$ cat src/rtl/load_pkg.sv
// Shared definitions for the load path: op encodings, FSM states, default widths
// and the legality/alignment helpers used by the load unit.
package load_pkg;

   localparam int unsigned ADDR_W_DEF = 32;
   localparam int unsigned DATA_W_DEF = 32;
   localparam int unsigned OP_W       = 3;
   localparam int unsigned REG_IDX_W  = 5;
   localparam int unsigned OFFSET_W   = 16;

   localparam logic [OP_W-1:0] OP_LB  = 3'd0;
   localparam logic [OP_W-1:0] OP_LH  = 3'd1;
   localparam logic [OP_W-1:0] OP_LW  = 3'd2;
   localparam logic [OP_W-1:0] OP_LBU = 3'd4;
   localparam logic [OP_W-1:0] OP_LHU = 3'd5;

   typedef enum logic [2:0] {
      ST_IDLE  = 3'd0,
      ST_CHECK = 3'd1,
      ST_REQ   = 3'd2,
      ST_WAIT  = 3'd3,
      ST_WB    = 3'd4,
      ST_ERR   = 3'd5
   } load_state_e;

   // True for the five defined load encodings.
   function automatic logic op_legal(input logic [OP_W-1:0] op);
      return (op == OP_LB) || (op == OP_LH) || (op == OP_LW) ||
             (op == OP_LBU) || (op == OP_LHU);
   endfunction

   // True when the low address bits violate the natural alignment of the access.
   function automatic logic misaligned(input logic [OP_W-1:0] op, input logic [1:0] ea_lo);
      logic bad;
      bad = 1'b0;
      if (op == OP_LW)
         bad = (ea_lo != 2'b00);
      else if ((op == OP_LH) || (op == OP_LHU))
         bad = ea_lo[0];
      return bad;
   endfunction

endpackage

$ cat src/rtl/load_align.sv
// Combinational lane select and sign/zero extension of a little-endian memory word.
// Ports: op (load type), ea_lo (effective address bits [1:0]), rdata (raw word),
//        result (aligned, extended value). Illegal ops pass rdata through.
module load_align
   import load_pkg::*;
(
   input  logic [OP_W-1:0]       op,
   input  logic [1:0]            ea_lo,
   input  logic [DATA_W_DEF-1:0] rdata,
   output logic [DATA_W_DEF-1:0] result
);

   logic [7:0]  byte_sel;
   logic [15:0] half_sel;

   // Pick the addressed byte and halfword lanes.
   always_comb begin
      byte_sel = rdata[7:0];
      case (ea_lo)
         2'd0:    byte_sel = rdata[7:0];
         2'd1:    byte_sel = rdata[15:8];
         2'd2:    byte_sel = rdata[23:16];
         default: byte_sel = rdata[31:24];
      endcase
      half_sel = ea_lo[1] ? rdata[31:16] : rdata[15:0];
   end

   // Extend according to the load type.
   always_comb begin
      result = rdata;
      case (op)
         OP_LB:   result = {{24{byte_sel[7]}}, byte_sel};
         OP_LBU:  result = {24'd0, byte_sel};
         OP_LH:   result = {{16{half_sel[15]}}, half_sel};
         OP_LHU:  result = {16'd0, half_sel};
         default: result = rdata;
      endcase
   end

endmodule

$ cat src/rtl/load_unit.sv
// Multi-cycle load unit: computes ea = base + sext(offset), checks alignment,
// fetches the word over a req/gnt/rvalid handshake, aligns/extends it and
// drives the register file write port.
// Ports: clk, reset (async active-low); start/op/base/offset/dest_reg issue side;
//        busy; mem_req/mem_addr/mem_gnt/mem_rvalid/mem_rdata memory side;
//        reg_write/write_reg/write_data register file side; load_err error pulse.
module load_unit
   import load_pkg::*;
#(
   parameter int unsigned ADDR_W = ADDR_W_DEF,
   parameter int unsigned DATA_W = DATA_W_DEF
) (
   input  logic                  clk,
   input  logic                  reset,
   input  logic                  start,
   input  logic [OP_W-1:0]       op,
   input  logic [ADDR_W-1:0]     base,
   input  logic [OFFSET_W-1:0]   offset,
   input  logic [REG_IDX_W-1:0]  dest_reg,
   output logic                  busy,
   output logic                  mem_req,
   output logic [ADDR_W-1:0]     mem_addr,
   input  logic                  mem_gnt,
   input  logic                  mem_rvalid,
   input  logic [DATA_W-1:0]     mem_rdata,
   output logic                  reg_write,
   output logic [REG_IDX_W-1:0]  write_reg,
   output logic [DATA_W-1:0]     write_data,
   output logic                  load_err
);

   load_state_e            state_q, state_d;
   logic [OP_W-1:0]        op_q;
   logic [ADDR_W-1:0]      ea_q;
   logic [REG_IDX_W-1:0]   dest_q;
   logic [ADDR_W-1:0]      ea_c;
   logic                   accept;
   logic                   capture;
   logic [DATA_W_DEF-1:0]  aligned;

   assign ea_c    = base + {{(ADDR_W-OFFSET_W){offset[OFFSET_W-1]}}, offset};
   assign accept  = (state_q == ST_IDLE) && start;
   assign capture = (state_q == ST_WAIT) && mem_rvalid;

   load_align u_align (
      .op     (op_q),
      .ea_lo  (ea_q[1:0]),
      .rdata  (DATA_W_DEF'(mem_rdata)),
      .result (aligned)
   );

   // State register.
   always_ff @(posedge clk or negedge reset) begin
      if (!reset)
         state_q <= ST_IDLE;
      else
         state_q <= state_d;
   end

   // Next-state logic.
   always_comb begin
      state_d = state_q;
      case (state_q)
         ST_IDLE:  if (start) state_d = ST_CHECK;
         ST_CHECK: begin
            if (!op_legal(op_q) || misaligned(op_q, ea_q[1:0]))
               state_d = ST_ERR;
            else
               state_d = ST_REQ;
         end
         ST_REQ:   if (mem_gnt) state_d = ST_WAIT;
         ST_WAIT:  if (mem_rvalid) state_d = ST_WB;
         ST_WB:    state_d = ST_IDLE;
         ST_ERR:   state_d = ST_IDLE;
         default:  state_d = ST_IDLE;
      endcase
   end

   // Request context latched on accept.
   always_ff @(posedge clk or negedge reset) begin
      if (!reset) begin
         op_q   <= '0;
         ea_q   <= '0;
         dest_q <= '0;
      end else if (accept) begin
         op_q   <= op;
         ea_q   <= ea_c;
         dest_q <= dest_reg;
      end
   end

   // Output registers, driven from the next state so each flag lines up with its state.
   always_ff @(posedge clk or negedge reset) begin
      if (!reset) begin
         busy       <= 1'b0;
         mem_req    <= 1'b0;
         mem_addr   <= '0;
         reg_write  <= 1'b0;
         write_reg  <= '0;
         write_data <= '0;
         load_err   <= 1'b0;
      end else begin
         busy      <= (state_d != ST_IDLE);
         mem_req   <= (state_d == ST_REQ);
         reg_write <= (state_d == ST_WB) && (dest_q != '0);
         load_err  <= (state_d == ST_ERR);
         // Address is loaded once on entry to REQ and held through the handshake.
         if ((state_q == ST_CHECK) && (state_d == ST_REQ))
            mem_addr <= {ea_q[ADDR_W-1:2], 2'b00};
         if (capture) begin
            write_reg  <= dest_q;
            write_data <= DATA_W'(aligned);
         end
      end
   end

endmodule

$ cat config.mk
export PLATFORM = asap7
export DESIGN_NAME = load_unit
export DESIGN_NICKNAME = d
export VERILOG_FILES = /design/src/rtl/load_pkg.sv /design/src/rtl/load_align.sv /design/src/rtl/load_unit.sv
export SDC_FILE = /design/constraint.sdc
export NUM_CORES = 1
export LEC_CHECK = 0
export BUFFER_PORTS_ARGS = -buffer_cell BUFx3_ASAP7_75t_R
export CAP_MARGIN = 20
export CORE_MARGIN = 1
export CORE_UTILIZATION = 57
export CORNER = BC
export DETAILED_ROUTE_END_ITERATION = 7
export PLACE_DENSITY_LB_ADDON = 0.2
export SYNTH_ARGS = -nofsm -noshare
export SYNTH_HDL_FRONTEND = slang
export SYNTH_SLANG_ARGS = --single-unit
export TNS_END_PERCENT = 20
$ cat constraint.sdc
# times in ps, capacitances in fF
create_clock -name clk -period 293 [get_ports clk]
set_input_delay 58.6 -clock clk [delete_from_list [all_inputs] [get_ports clk]]
set_output_delay 58.6 -clock clk [all_outputs]
set_load 1 [all_outputs]
# Word level (Yosys, flattened, before mapping)
# Index checks and enable logic that the tools add are counted.
[totals]
regBits = 114
input_bits = 93
out_inout_bits = 73
wordCells = 52
[classes]
addsub = 1
n_eq_ne = 12
n_mux = 11
reduce_logical = 17
[ops]
columns = ["operator", "count"]
rows = [
  ["$pmux W32 S4", 1],
  ["$add A32 B32 Y32", 1],
  ["$pmux W8 S3", 1],
  ["$mux W16", 1],
  ["$eq A3 B2 Y1 const B", 4],
  ["$eq A3 B3 Y1 const B", 4],
  ["$mux W3", 4],
  ["$pmux W3 S4", 1],
  ["$eq A3 B1 Y1 const B", 2],
  ["$logic_not A3 Y1", 2],
  ["$logic_or A1 B1 Y1", 6],
  ["$reduce_bool A5 Y1", 1],
  ["$logic_and A1 B1 Y1", 4],
  ["$mux W1", 3],
  ["$reduce_bool A3 Y1", 1],
  ["$eq A2 B1 Y1 const B", 1],
  ["$eq A2 B2 Y1 const B", 1],
  ["$logic_not A2 Y1", 1],
  ["$reduce_bool A2 Y1", 1],
  ["$logic_not A1 Y1", 1],
]

# Depth between registers and ports, before layout
# Gate-level depths: netlist (run 1).
[logic_depth]
ltp_word = 11
ltp_mapped = 9

# Hierarchy
# From an unflattened synthesis (run 1), not the netlist that was laid out.
[hier_totals]
cells_unflattened = 929
area_unflattened_um2 = 123.507
[by_module_without_submodules]
columns = ["mod", "instances", "cells_per_inst", "area_each_um2"]
rows = [
  ["load_unit", 1, 815, 110.312],
  ["load_align", 1, 114, 13.195],
]

# Least setup slack after synthesis (run 1)
# Ideal clock, no wire load.
[synth_path]
path_kind = "input port to flip-flop"
startpoint = "input offset[0]"
endpoint = "register ea_q[18]"
setup_time_ps = 14.7
arrival_time_ps = 230.5
required_ps = 278.3
slack_ps = 47.8
path_stages = 9
cell_sequence = "AND2x2 > FAx1 > INVx1 > MAJx2 > OA211x2 > NOR3x1 > OA31x2 > XNOR2x2 > OA21x2"
[synth_between]
elab_chain_len = 1
[synth_lines]
columns = ["element", "line_no", "rtl"]
rows = [
  ["start, declared", "load_unit.sv:18", "input logic [OFFSET_W-1:0] offset,"],
  ["$add A32 B32 Y32", "load_unit.sv:41", "assign ea_c = base + {{(ADDR_W-OFFSET_W){offset[OFFSET_W-1]}}, offset};"],
  ["end signal, assigned", "load_unit.sv:83", "ea_q <= '0;"],
  ["end signal, assigned", "load_unit.sv:87", "ea_q <= ea_c;"],
  ["end, declared", "load_unit.sv:34", "logic [ADDR_W-1:0] ea_q;"],
]
# No other way between the ends.
# A chain may end at the register's enable or synchronous reset.

# Final worst setup path (run 1)
[layout_path]
startpoint = "register state_q[0]"
endpoint = "register ea_q[20]"
[layout_between]
elab_chain_len = 2
[layout_lines]
columns = ["element", "line_no", "rtl"]
rows = [
  ["start, declared", "load_unit.sv:32", "load_state_e state_q, state_d;"],
  ["start signal, assigned", "load_unit.sv:57", "state_q <= state_d;"],
  ["$logic_not A3 Y1", "load_unit.sv:42", "assign accept = (state_q == ST_IDLE) && start;"],
  ["$logic_and A1 B1 Y1", "load_unit.sv:42", ""],
]
# No other way between the ends.

==> results of run 1 <==
layout make-up:
type | count | area, sq um | area share
tap | 104 | 3.033 | 0.02114
tie | 116 | 5.074 | 0.03536
clock buffer | 20 | 4.068 | 0.02835
inverter | 106 | 4.651 | 0.03242
clock inverter | 12 | 1.341 | 0.009349
sequential | 114 | 43.22 | 0.3012
multi-input combinational | 592 | 65.77 | 0.4584
timing repair buffer | 184 | 16.33 | 0.1138
kinds of logic (layout without fill, tap and decap cells):
| logic type | after synthesis | in the layout | share of synthesized area |
|---|---|---|---|
| flip-flops | 114 | 114 | 0.3666 |
| buffers and inverters | 162 | 322 | 0.07507 |
| adder cells (fa/ha/maj) | 11 | 11 | 0.01286 |
| other | 2 | 116 | 0.0007420 |
| AND/OR/NAND/NOR | 289 | 289 | 0.2271 |
| AO/OA/AOI/OAI | 241 | 241 | 0.2480 |
| XOR/XNOR | 51 | 51 | 0.06975 |
power by group:
| group | total [mW] | leakage (nW) | switching, mW | internal, mW |
|---|---|---|---|---|
| Clock | 0.702 | 4.77 | 0.284 | 0.418 |
| Sequential | 1.24 | 13.9 | 0.204 | 1.03 |
| Combinational | 1.71 | 63.0 | 0.803 | 0.909 |
stage by stage:
step	total power [mW]	worst slack [ps]
3_5_place_dp	2.962	22.41
3_3_place_gp	2.944	24.29
6_report	3.652	61.48
4_1_cts	3.663	61.91
2_1_floorplan	2.507	47.84
5_1_grt	3.776	54.03
final timing paths:
check | slack (ps) | end | startpoint
max | 61 | ea_q[20] | state_q[0]
min | 8 | dest_q[3] | dest_reg[3]
max reg2reg | 61 | ea_q[20] | state_q[0]
min reg2reg | 38 | write_data[16] | write_data[16]
max in group asynchronous | 212 | ea_q[28] | reset
min in group asynchronous | 9 | ea_q[27] | reset
cell usage after synthesis, drive strengths merged (6+ instances only):
cell type	instances	area, sq um
XNOR2	23	3.703
AOI211	6	1.050
OR5	6	0.6998
OA211	12	1.400
OA21	79	8.063
AND4	18	1.866
NAND2	99	8.661
OAI21	6	0.6998
OR4	21	2.143
AOI21	22	2.566
DFFASRHQN	114	43.22
AO222	7	1.225
AND3	27	2.362
BUF	56	4.199
AOI22	28	4.082
MAJ	10	1.312
OR2	13	1.166
OR3	10	0.8748
AND2	56	5.016
AO22	7	0.9331
OA31	8	1.750
INV	106	4.651
AO21	47	4.112
NOR2	29	2.595
XOR2	28	4.520
worst register-to-register path, stage by stage (launching register included):
cell	delay [ps]
DFFASRHQNx1	56
INVx1	22
OR4x2	53
BUFx3	41
NAND2x1	21
OA31x2	22
per-layer routing:
layer | vias up | share of wire | track usage
M1 | 3372 | - | -
M3 | 602 | 0.47 | 0.2216
M6 | 0 | 0 | 0
M7 | - | 0 | 0
M5 | 0 | 0.033 | 0.02880
M4 | 82 | 0.12 | 0.03159
M2 | 4825 | 0.37 | 0.2764
==> flow_summary.yaml, run 1 <==
global_route:
  grt-ovfl-total: 0
  grt_pass1_wl_mm: 3.980
  track_usage: 0.1137
  grt_max_degree: 55
  first_global_vias: 8293
clock_network:
  cts.sinks: 114
  ctsHoldBuffers: 0
  clk_latency_ps: 62
  cts_resized: 0
  cts_setup_buffers: 0
  clkTransAtPathRegs_ps: 13
  cts_buffers: 17
  clock-root-buffer: "BUFx4"
  cts.path.max_buffers: 2
  h-tree-depth: 4
  cts_tree: "done"
setup_path:
  endpoint_kind: "register"
  crit_type: "reg2reg"
  critPathSlowestCell: "DFFASRHQNx1"
  cp_cell_sequence: "INVx1 -> OR4x2 -> BUFx3 -> NAND2x1 -> OA31x2"
  critical_path_required_ps: 339
  path_depth: 5
  crit_fanout: 21
  max_stage_delay_ps: 56
  worstPathArrival_ps: 277
  crit_family: "simple AND/OR/NAND/NOR gates"
  crit_buf_inv: 2
  r2r_cells: 5
  startpoint_type: "register"
die:
  die_h_um: 16.38
  num_rows: 52
  core_area_sq_um: 200.9
  ioPinCount: 166
  die_w_um: 16.38
  initial_core_util: 0.5868
  die_area_sq_um: 268.3
detailed_routing:
  wl_per_cell_um: 2.000
  vias_per_cell: 7.116
  drt-total-wl_mm: 2.496
  drt_iter0_markers: 155
  drc: 0
  m3_length_mm: 1.171
  wl_m2_um: 934
  vias: 8881
  ant_nets: 0
  dr.pass1.iters: 4
  m4_length_um: 306
status:
  status: "finished clean"
cells_and_area:
  final_cell_area_sq_um: 143.5
  nets: 1225
  drive_above_1_share: 0.4038
  final_cell_mix: "180 x BUFx3, 114 x DFFASRHQNx1, 114 x TIEHIx1"
  largestRegisters: "ea_q: 32 flops, write_data: 32 flops, mem_addr: 30 flops"
  fillCellCount: 1114
  fin_util: 0.7142
  areaGrowthSynthToFinish_pct: 21.70
  final_cells: 1248
  diodes: 0
  final_common_cell: "BUFx3"
sta:
  setup_viol: 0
  tns_ps: 0
  hold_violations: 0
  hold-worst-slack_ps: 8.108
  max_freq_mhz: 4319
  grt_setup_unrepaired: "false"
  layout_min_cycle_time_ps: 231.5
  drv_slew: 0
  min_period_over_period: 0.7902
  max_slew_margin: 0.4515
  tightest_slew_ps: 175.5
  finClkSkew_ps: 3.939
logic_synthesis:
  async_flop_share: 1.000
  yosysUniqueCellTypes: 47
  ys.warnings.count: 1
  syn_avg_cell_area_sq_um: 0.1355
  synth_top_flop_cell: "DFFASRHQNx1"
  ys_ff_latch: 114
  ys_seq_area_frac: 0.3666
  synth_area_sq_um: 117.9
  synth_cells: 870
job:
  maxCapViolations: 0
place:
  placed_cell_area_sq_um: 138.1
  dp_hpwl_mm: 1.981
  placed_cells: 1216
  io_buffers: 163
  gp_congestion: 0.5827
pwr:
  peakVddDrop_mv: 9.301
  p_leak_nw: 81.65
  powerDensity_nw_per_um2: 25450
min_path:
  worstHoldPathType: "in2reg"
  whs_path_depth: 2
Note: power is estimated with default switching activity, not from simulation.
==> run 2, diff against run 1 <==
--- a/config.mk
+++ b/config.mk
@@ -8,7 +8,7 @@
 export BUFFER_PORTS_ARGS = -buffer_cell BUFx3_ASAP7_75t_R
 export CAP_MARGIN = 20
 export CORE_MARGIN = 1
-export CORE_UTILIZATION = 57
+export CORE_UTILIZATION = 52
 export CORNER = BC
 export DETAILED_ROUTE_END_ITERATION = 7
 export PLACE_DENSITY_LB_ADDON = 0.2
==> constraint.sdc (replaced) <==
# times in ps, capacitances in fF
create_clock -name clk -period 200 [get_ports clk]
set_input_delay 40 -clock clk [delete_from_list [all_inputs] [get_ports clk]]
set_output_delay 40 -clock clk [all_outputs]
set_load 1 [all_outputs]
==> run 2 against run 1 <==
  * The flow now finishes with violations (negative setup slack)
  * Global-route usage decreased by 0.13 points
  * Worst setup slack got worse by 63 ps
  * Sequential cell count unchanged
  * Die area increased by 8.4%
  * Critical path type unchanged
  * Largest power group unchanged
==> flow_summary.yaml, run 2 (synthesis results as in run 1) <==
clock_network:
  clkTransAtPathRegs_ps: 12
  cts.sinks: 114
  clk_latency_ps: 61
  cts.path.max_buffers: 2
  cts_tree: "done"
  cts_buffers: 17
  clock-root-buffer: "BUFx4"
  h-tree-depth: 4
cells_and_area:
  multi_input_area_sq_um: 66.34
  final_cell_mix: "300 x BUFx3, 114 x DFFASRHQNx1, 114 x TIEHIx1"
  final_common_cell: "BUFx3"
  fin_util: 0.7144
  diodes: 0
  regArea_sq_um: 43.22
  largestRegisters: "ea_q: 32 flops, write_data: 32 flops, mem_addr: 30 flops"
  fillCellCount: 1211
  areaGrowthSynthToFinish_pct: 35.08
  drive_above_1_share: 0.4843
  nets: 1390
die:
  die_w_um: 17.06
  core_area_sq_um: 222.9
  die_h_um: 17.06
  initial_core_util: 0.5288
  num_rows: 55
  ioPinCount: 166
  die_area_sq_um: 290.9
detailed_routing:
  ant_nets: 0
  drt-total-wl_mm: 2.694
  vias: 9584
  wl_per_cell_um: 1.899
  vias_per_cell: 6.754
  drt_iter0_markers: 187
  dr.pass1.iters: 4
  drc: 0
sta:
  worst_slack_ps: -1.270
  max_freq_mhz: 4968
  layout_min_cycle_time_ps: 201.3
  tightest_slew_ps: 84.10
  grt_setup_unrepaired: "true"
  hold_violations: 0
  setup_viol: 6
  drv_slew: 0
  finClkSkew_ps: 3.359
  tns_ps: -3.270
  max_slew_margin: 0.7372
  min_period_over_period: 1.006
  hold-worst-slack_ps: 3.213
pwr:
  switchingPower_mw: 1.948
  cell_internal_pwr_mw: 3.686
  peakVddDrop_mv: 12.13
  power_frac_comb: 0.497
  powerDensity_nw_per_um2: 35370
  seq_power_share: 0.321
  finalPower_mw: 5.633
  swShare: 0.3457
  p_leak_nw: 95.63
  p_clk_frac: 0.182
global_route:
  grt-ovfl-total: 0
  grt_pass1_wl_mm: 4.208
  track_usage: 0.1124
  first_global_vias: 8759
  grt_max_degree: 45
min_path:
  worstHoldPathType: "in2reg"
setup_path:
  endpoint_kind: "register"
  worstPathArrival_ps: 247
  critical_path_required_ps: 246
  crit_fanout: 12
  startpoint_type: "register"
  crit_type: "reg2reg"
place:
  dp_hpwl_mm: 2.163
  gp_congestion: 0.5694
  dp_slack_ps: -39.16
  io_buffers: 163
status:
  status: "finished, violations left"
  violations: "negative setup slack"
job:
  maxCapViolations: 0
## run 2: final cells by class
| class | instances | share of cell area |
|---|---|---|
| multi-input cells | 593 | 0.4166 |
| flip-flops and latches | 114 | 0.2714 |
| repair buffers | 348 | 0.1981 |
| tie cells | 116 | 0.03186 |
| inverters | 106 | 0.02948 |
| clock buffers | 22 | 0.02710 |
| well taps | 110 | 0.02014 |
| clock inverters | 10 | 0.005401 |
## run 2: per-stage QoR
stage | cell area (sq um) | instances
3_3_place_gp | 151.4 | 1358
3_5_place_dp | 151.4 | 1358
5_1_grt | 159.3 | 1419
4_1_cts | 158.3 | 1413
6_report | 159.3 | 1419
2_1_floorplan | 123.9 | 984
## run 2: what timing repair did
item	CTS	global route
setup buffers	0	1
hold buffers	23	2
endpoints found under the setup margin	10	49
cloned	0	3
hold endpoints to repair	32	2
pin swaps	0	3
gates resized for setup	1	10
## run 2: layer usage
metal / track usage / share of wire / routed length [um] / vias up
M3: 0.2303 / 0.49 / 1330 / 581
M5: 0.02923 / 0.036 / 96 / 0
M2: 0.2604 / 0.36 / 981 / 5202
M1: - / - / - / 3704
M4: 0.02890 / 0.11 / 286 / 97
M7: 0 / 0 / 0 / -
M6: 0 / 0 / 0 / 0
## run 2: path summary, 6_finish.rpt
path / endpoint / slack (ps) / start / depth (start not counted)
worst min-delay path: dest_q[4] / 3 / dest_reg[4] / 3
max in group asynchronous: write_reg[2] / 161 / reset / 3
worst max-delay path: mem_addr[12] / -1 / ea_q[1] / 7
min in group asynchronous: ea_q[26] / 7 / reset / 3
worst max register to register: mem_addr[12] / -1 / ea_q[1] / 7
worst min register to register: write_data[26] / 39 / write_data[26] / 1
## run 2: power groups by stage
stage | logic, mW | clock network, mW | registers, mW
2_1_floorplan | 1.90 | 0 | 1.78
3_3_place_gp | 2.70 | 0 | 1.82
3_5_place_dp | 2.72 | 0 | 1.82
4_1_cts | 2.74 | 1.03 | 1.81
5_1_grt | 2.92 | 1.06 | 1.83
6_report | 2.80 | 1.03 | 1.81
## run 2: worst max-delay path, stage by stage, from the launching register on
cell and delay (ps):
DFFASRHQNx1 50, AND3x1 22, OR2x2 14, AO22x2 17, AND4x2 28, BUFx6f 17
BUFx6f 18, OA21x2 17
==> run 3, diff against run 2 <==
--- a/config.mk
+++ b/config.mk
@@ -7,11 +7,14 @@
 export LEC_CHECK = 0
 export BUFFER_PORTS_ARGS = -buffer_cell BUFx3_ASAP7_75t_R
 export CAP_MARGIN = 20
+export CELL_PAD_IN_SITES_DETAIL_PLACEMENT = 0
+export CELL_PAD_IN_SITES_GLOBAL_PLACEMENT = 2
 export CORE_MARGIN = 1
-export CORE_UTILIZATION = 52
+export CORE_UTILIZATION = 34
 export CORNER = BC
 export DETAILED_ROUTE_END_ITERATION = 7
 export PLACE_DENSITY_LB_ADDON = 0.2
+export SKIP_LAST_GASP = 1
 export SYNTH_ARGS = -nofsm -noshare
 export SYNTH_HDL_FRONTEND = slang
 export SYNTH_SLANG_ARGS = --single-unit
==> run 3 against run 2 <==
  * Largest power group unchanged
  * Final cell count rose by 1.8%
  * The run now ends clean
  * Register-to-register slack improved by 4 ps
  * Clock skew is 0.60 ps higher
  * Critical endpoint is now write_data[20]
  * Hold slack improved by 0.072 ps
  * Critical path type unchanged
==> flow_summary.yaml, run 3 (synthesis results as in run 1) <==
status:
  status: "finished clean"
die:
  ioPinCount: 166
  die_w_um: 20.62
  core_area_sq_um: 341.1
  die_h_um: 20.62
  num_rows: 68
  die_area_sq_um: 425.2
  initial_core_util: 0.3457
global_route:
  grt_pass1_wl_mm: 4.570
  grt-ovfl-total: 0
  track_usage: 0.08386
  first_global_vias: 8686
  grt_max_degree: 40
sta:
  setup_viol: 0
  tightest_slew_ps: 110.4
  max_slew_margin: 0.6551
  tns_ps: 0
  finClkSkew_ps: 3.962
  grt_setup_unrepaired: "true"
  drv_slew: 0
  min_period_over_period: 0.9848
  hold_violations: 0
  max_freq_mhz: 5077
  layout_min_cycle_time_ps: 197.0
pwr:
  powerDensity_nw_per_um2: 35390
  p_leak_nw: 95.60
  p_clk_frac: 0.182
  swShare: 0.3445
  finalPower_mw: 5.669
  peakVddDrop_mv: 9.743
  switchingPower_mw: 1.953
  power_frac_comb: 0.500
  seq_power_share: 0.318
  cell_internal_pwr_mw: 3.716
place:
  gp_congestion: 0.5649
  dp_hpwl_mm: 2.395
  io_buffers: 163
setup_path:
  crit_type: "reg2reg"
  startpoint_type: "register"
  cp_cell_sequence: "AND2x2 -> AO21x1 -> NOR2x1 -> OR4x1 -> AO21x2 -> AND2x6 -> AOI22x1"
  crit_fanout: 8
  critPathSlowestCell: "DFFASRHQNx1"
  worstPathArrival_ps: 242
  max_stage_delay_ps: 48
  critical_path_required_ps: 245
  endpoint_kind: "register"
cells_and_area:
  nets: 1390
  largestRegisters: "ea_q: 32 flops, write_data: 32 flops, mem_addr: 30 flops"
  drive_above_1_share: 0.4836
  areaGrowthSynthToFinish_pct: 35.89
  final_cell_mix: "292 x BUFx3, 114 x DFFASRHQNx1, 114 x TIEHIx1"
  final_common_cell: "BUFx3"
  diodes: 0
job:
  maxCapViolations: 0
detailed_routing:
  wl_m2_mm: 1.306
  drc: 0
  vias_per_cell: 6.495
  drt_iter0_markers: 160
  top_layer_used: "M5"
  drt-total-wl_mm: 2.953
  vias: 9385
  wl_per_cell_um: 2.044
  m3_length_mm: 1.357
  ant_nets: 0
  m4_length_um: 202
  dr.pass1.iters: 4
clock_network:
  cts.path.max_buffers: 2
  cts_tree: "done"
  cts_buffers: 17
  h-tree-depth: 4
  clk_latency_ps: 62
  clkTransAtPathRegs_ps: 11
  cts.sinks: 114
  clock-root-buffer: "BUFx4"
min_path:
  worstHoldPathType: "in2reg"
==> run 3: layout make-up <==
cell class              count  area, sq um
multi-input cells         593        66.34
inverters                 106        4.680
tie cells                 116        5.074
clock buffers              22        4.316
flip-flops and latches    114        43.22
fillers                  1886        180.9
repair buffers            348        31.74
clock inverters            10       0.8748
well taps                 136        3.966
==> run 3: routing by layer <==
metal,vias up,global-route usage
M3,411,0.1560
M6,0,0
M4,89,0.02088
M7,-,0
M2,5181,0.2121
M1,3704,-
M5,0,0.02242
==> run 3: critical path, delay by kind of cell, from the launching register on <==
| family | cells | cell delay (ps) |
|---|---|---|
| simple gates | 4 | 78 |
| compound gates | 3 | 49 |
| flops | 1 | 48 |
==> run 3: path summary, 6_finish.rpt <==
| kind | startpoint | to | slack, ps | cells past startpoint |
|---|---|---|---|---|
| min in group asynchronous | reset | ea_q[27] | 10 | 4 |
| max | ea_q[1] | write_data[20] | 3 | 7 |
| max in group asynchronous | reset | write_data[6] | 139 | 4 |
| max reg2reg | ea_q[1] | write_data[20] | 3 | 7 |
| min reg2reg | write_data[18] | write_data[18] | 39 | 1 |
| min | op[1] | op_q[1] | 3 | 3 |
==> run 3: what timing repair did <==
action                     CTS  global route
gates resized for setup      7            15
gates cloned                 1             5
setup buffers                0             2
hold buffers                31             0
hold endpoints to repair    33             0
setup endpoints to repair   31            43
pin swaps                    1             3
==> run 3: per-stage QoR <==
stage	hold slack (ps)	instance area (sq um)	utilization	worst slack [ps]	instances
2_1_floorplan	23.10	123.9	-	-20.31	984
3_3_place_gp	38.19	151.2	0.4433	-43.71	1374
3_5_place_dp	38.61	151.2	0.4433	-44.42	1374
4_1_cts	0.3688	158.9	0.4659	-2.815	1438
5_1_grt	0.2364	160.2	0.4697	-3.237	1445
6_report	3.285	160.2	0.4697	3.048	1445
==> run 3: power by group through the flow <==
stage / clock network [mW] / logic [mW] / registers (mW)
4_1_cts: 1.05 / 2.77 / 1.80
2_1_floorplan: 0 / 1.90 / 1.78
3_3_place_gp: 0 / 2.72 / 1.82
3_5_place_dp: 0 / 2.73 / 1.82
5_1_grt: 1.08 / 2.98 / 1.83
6_report: 1.03 / 2.84 / 1.80
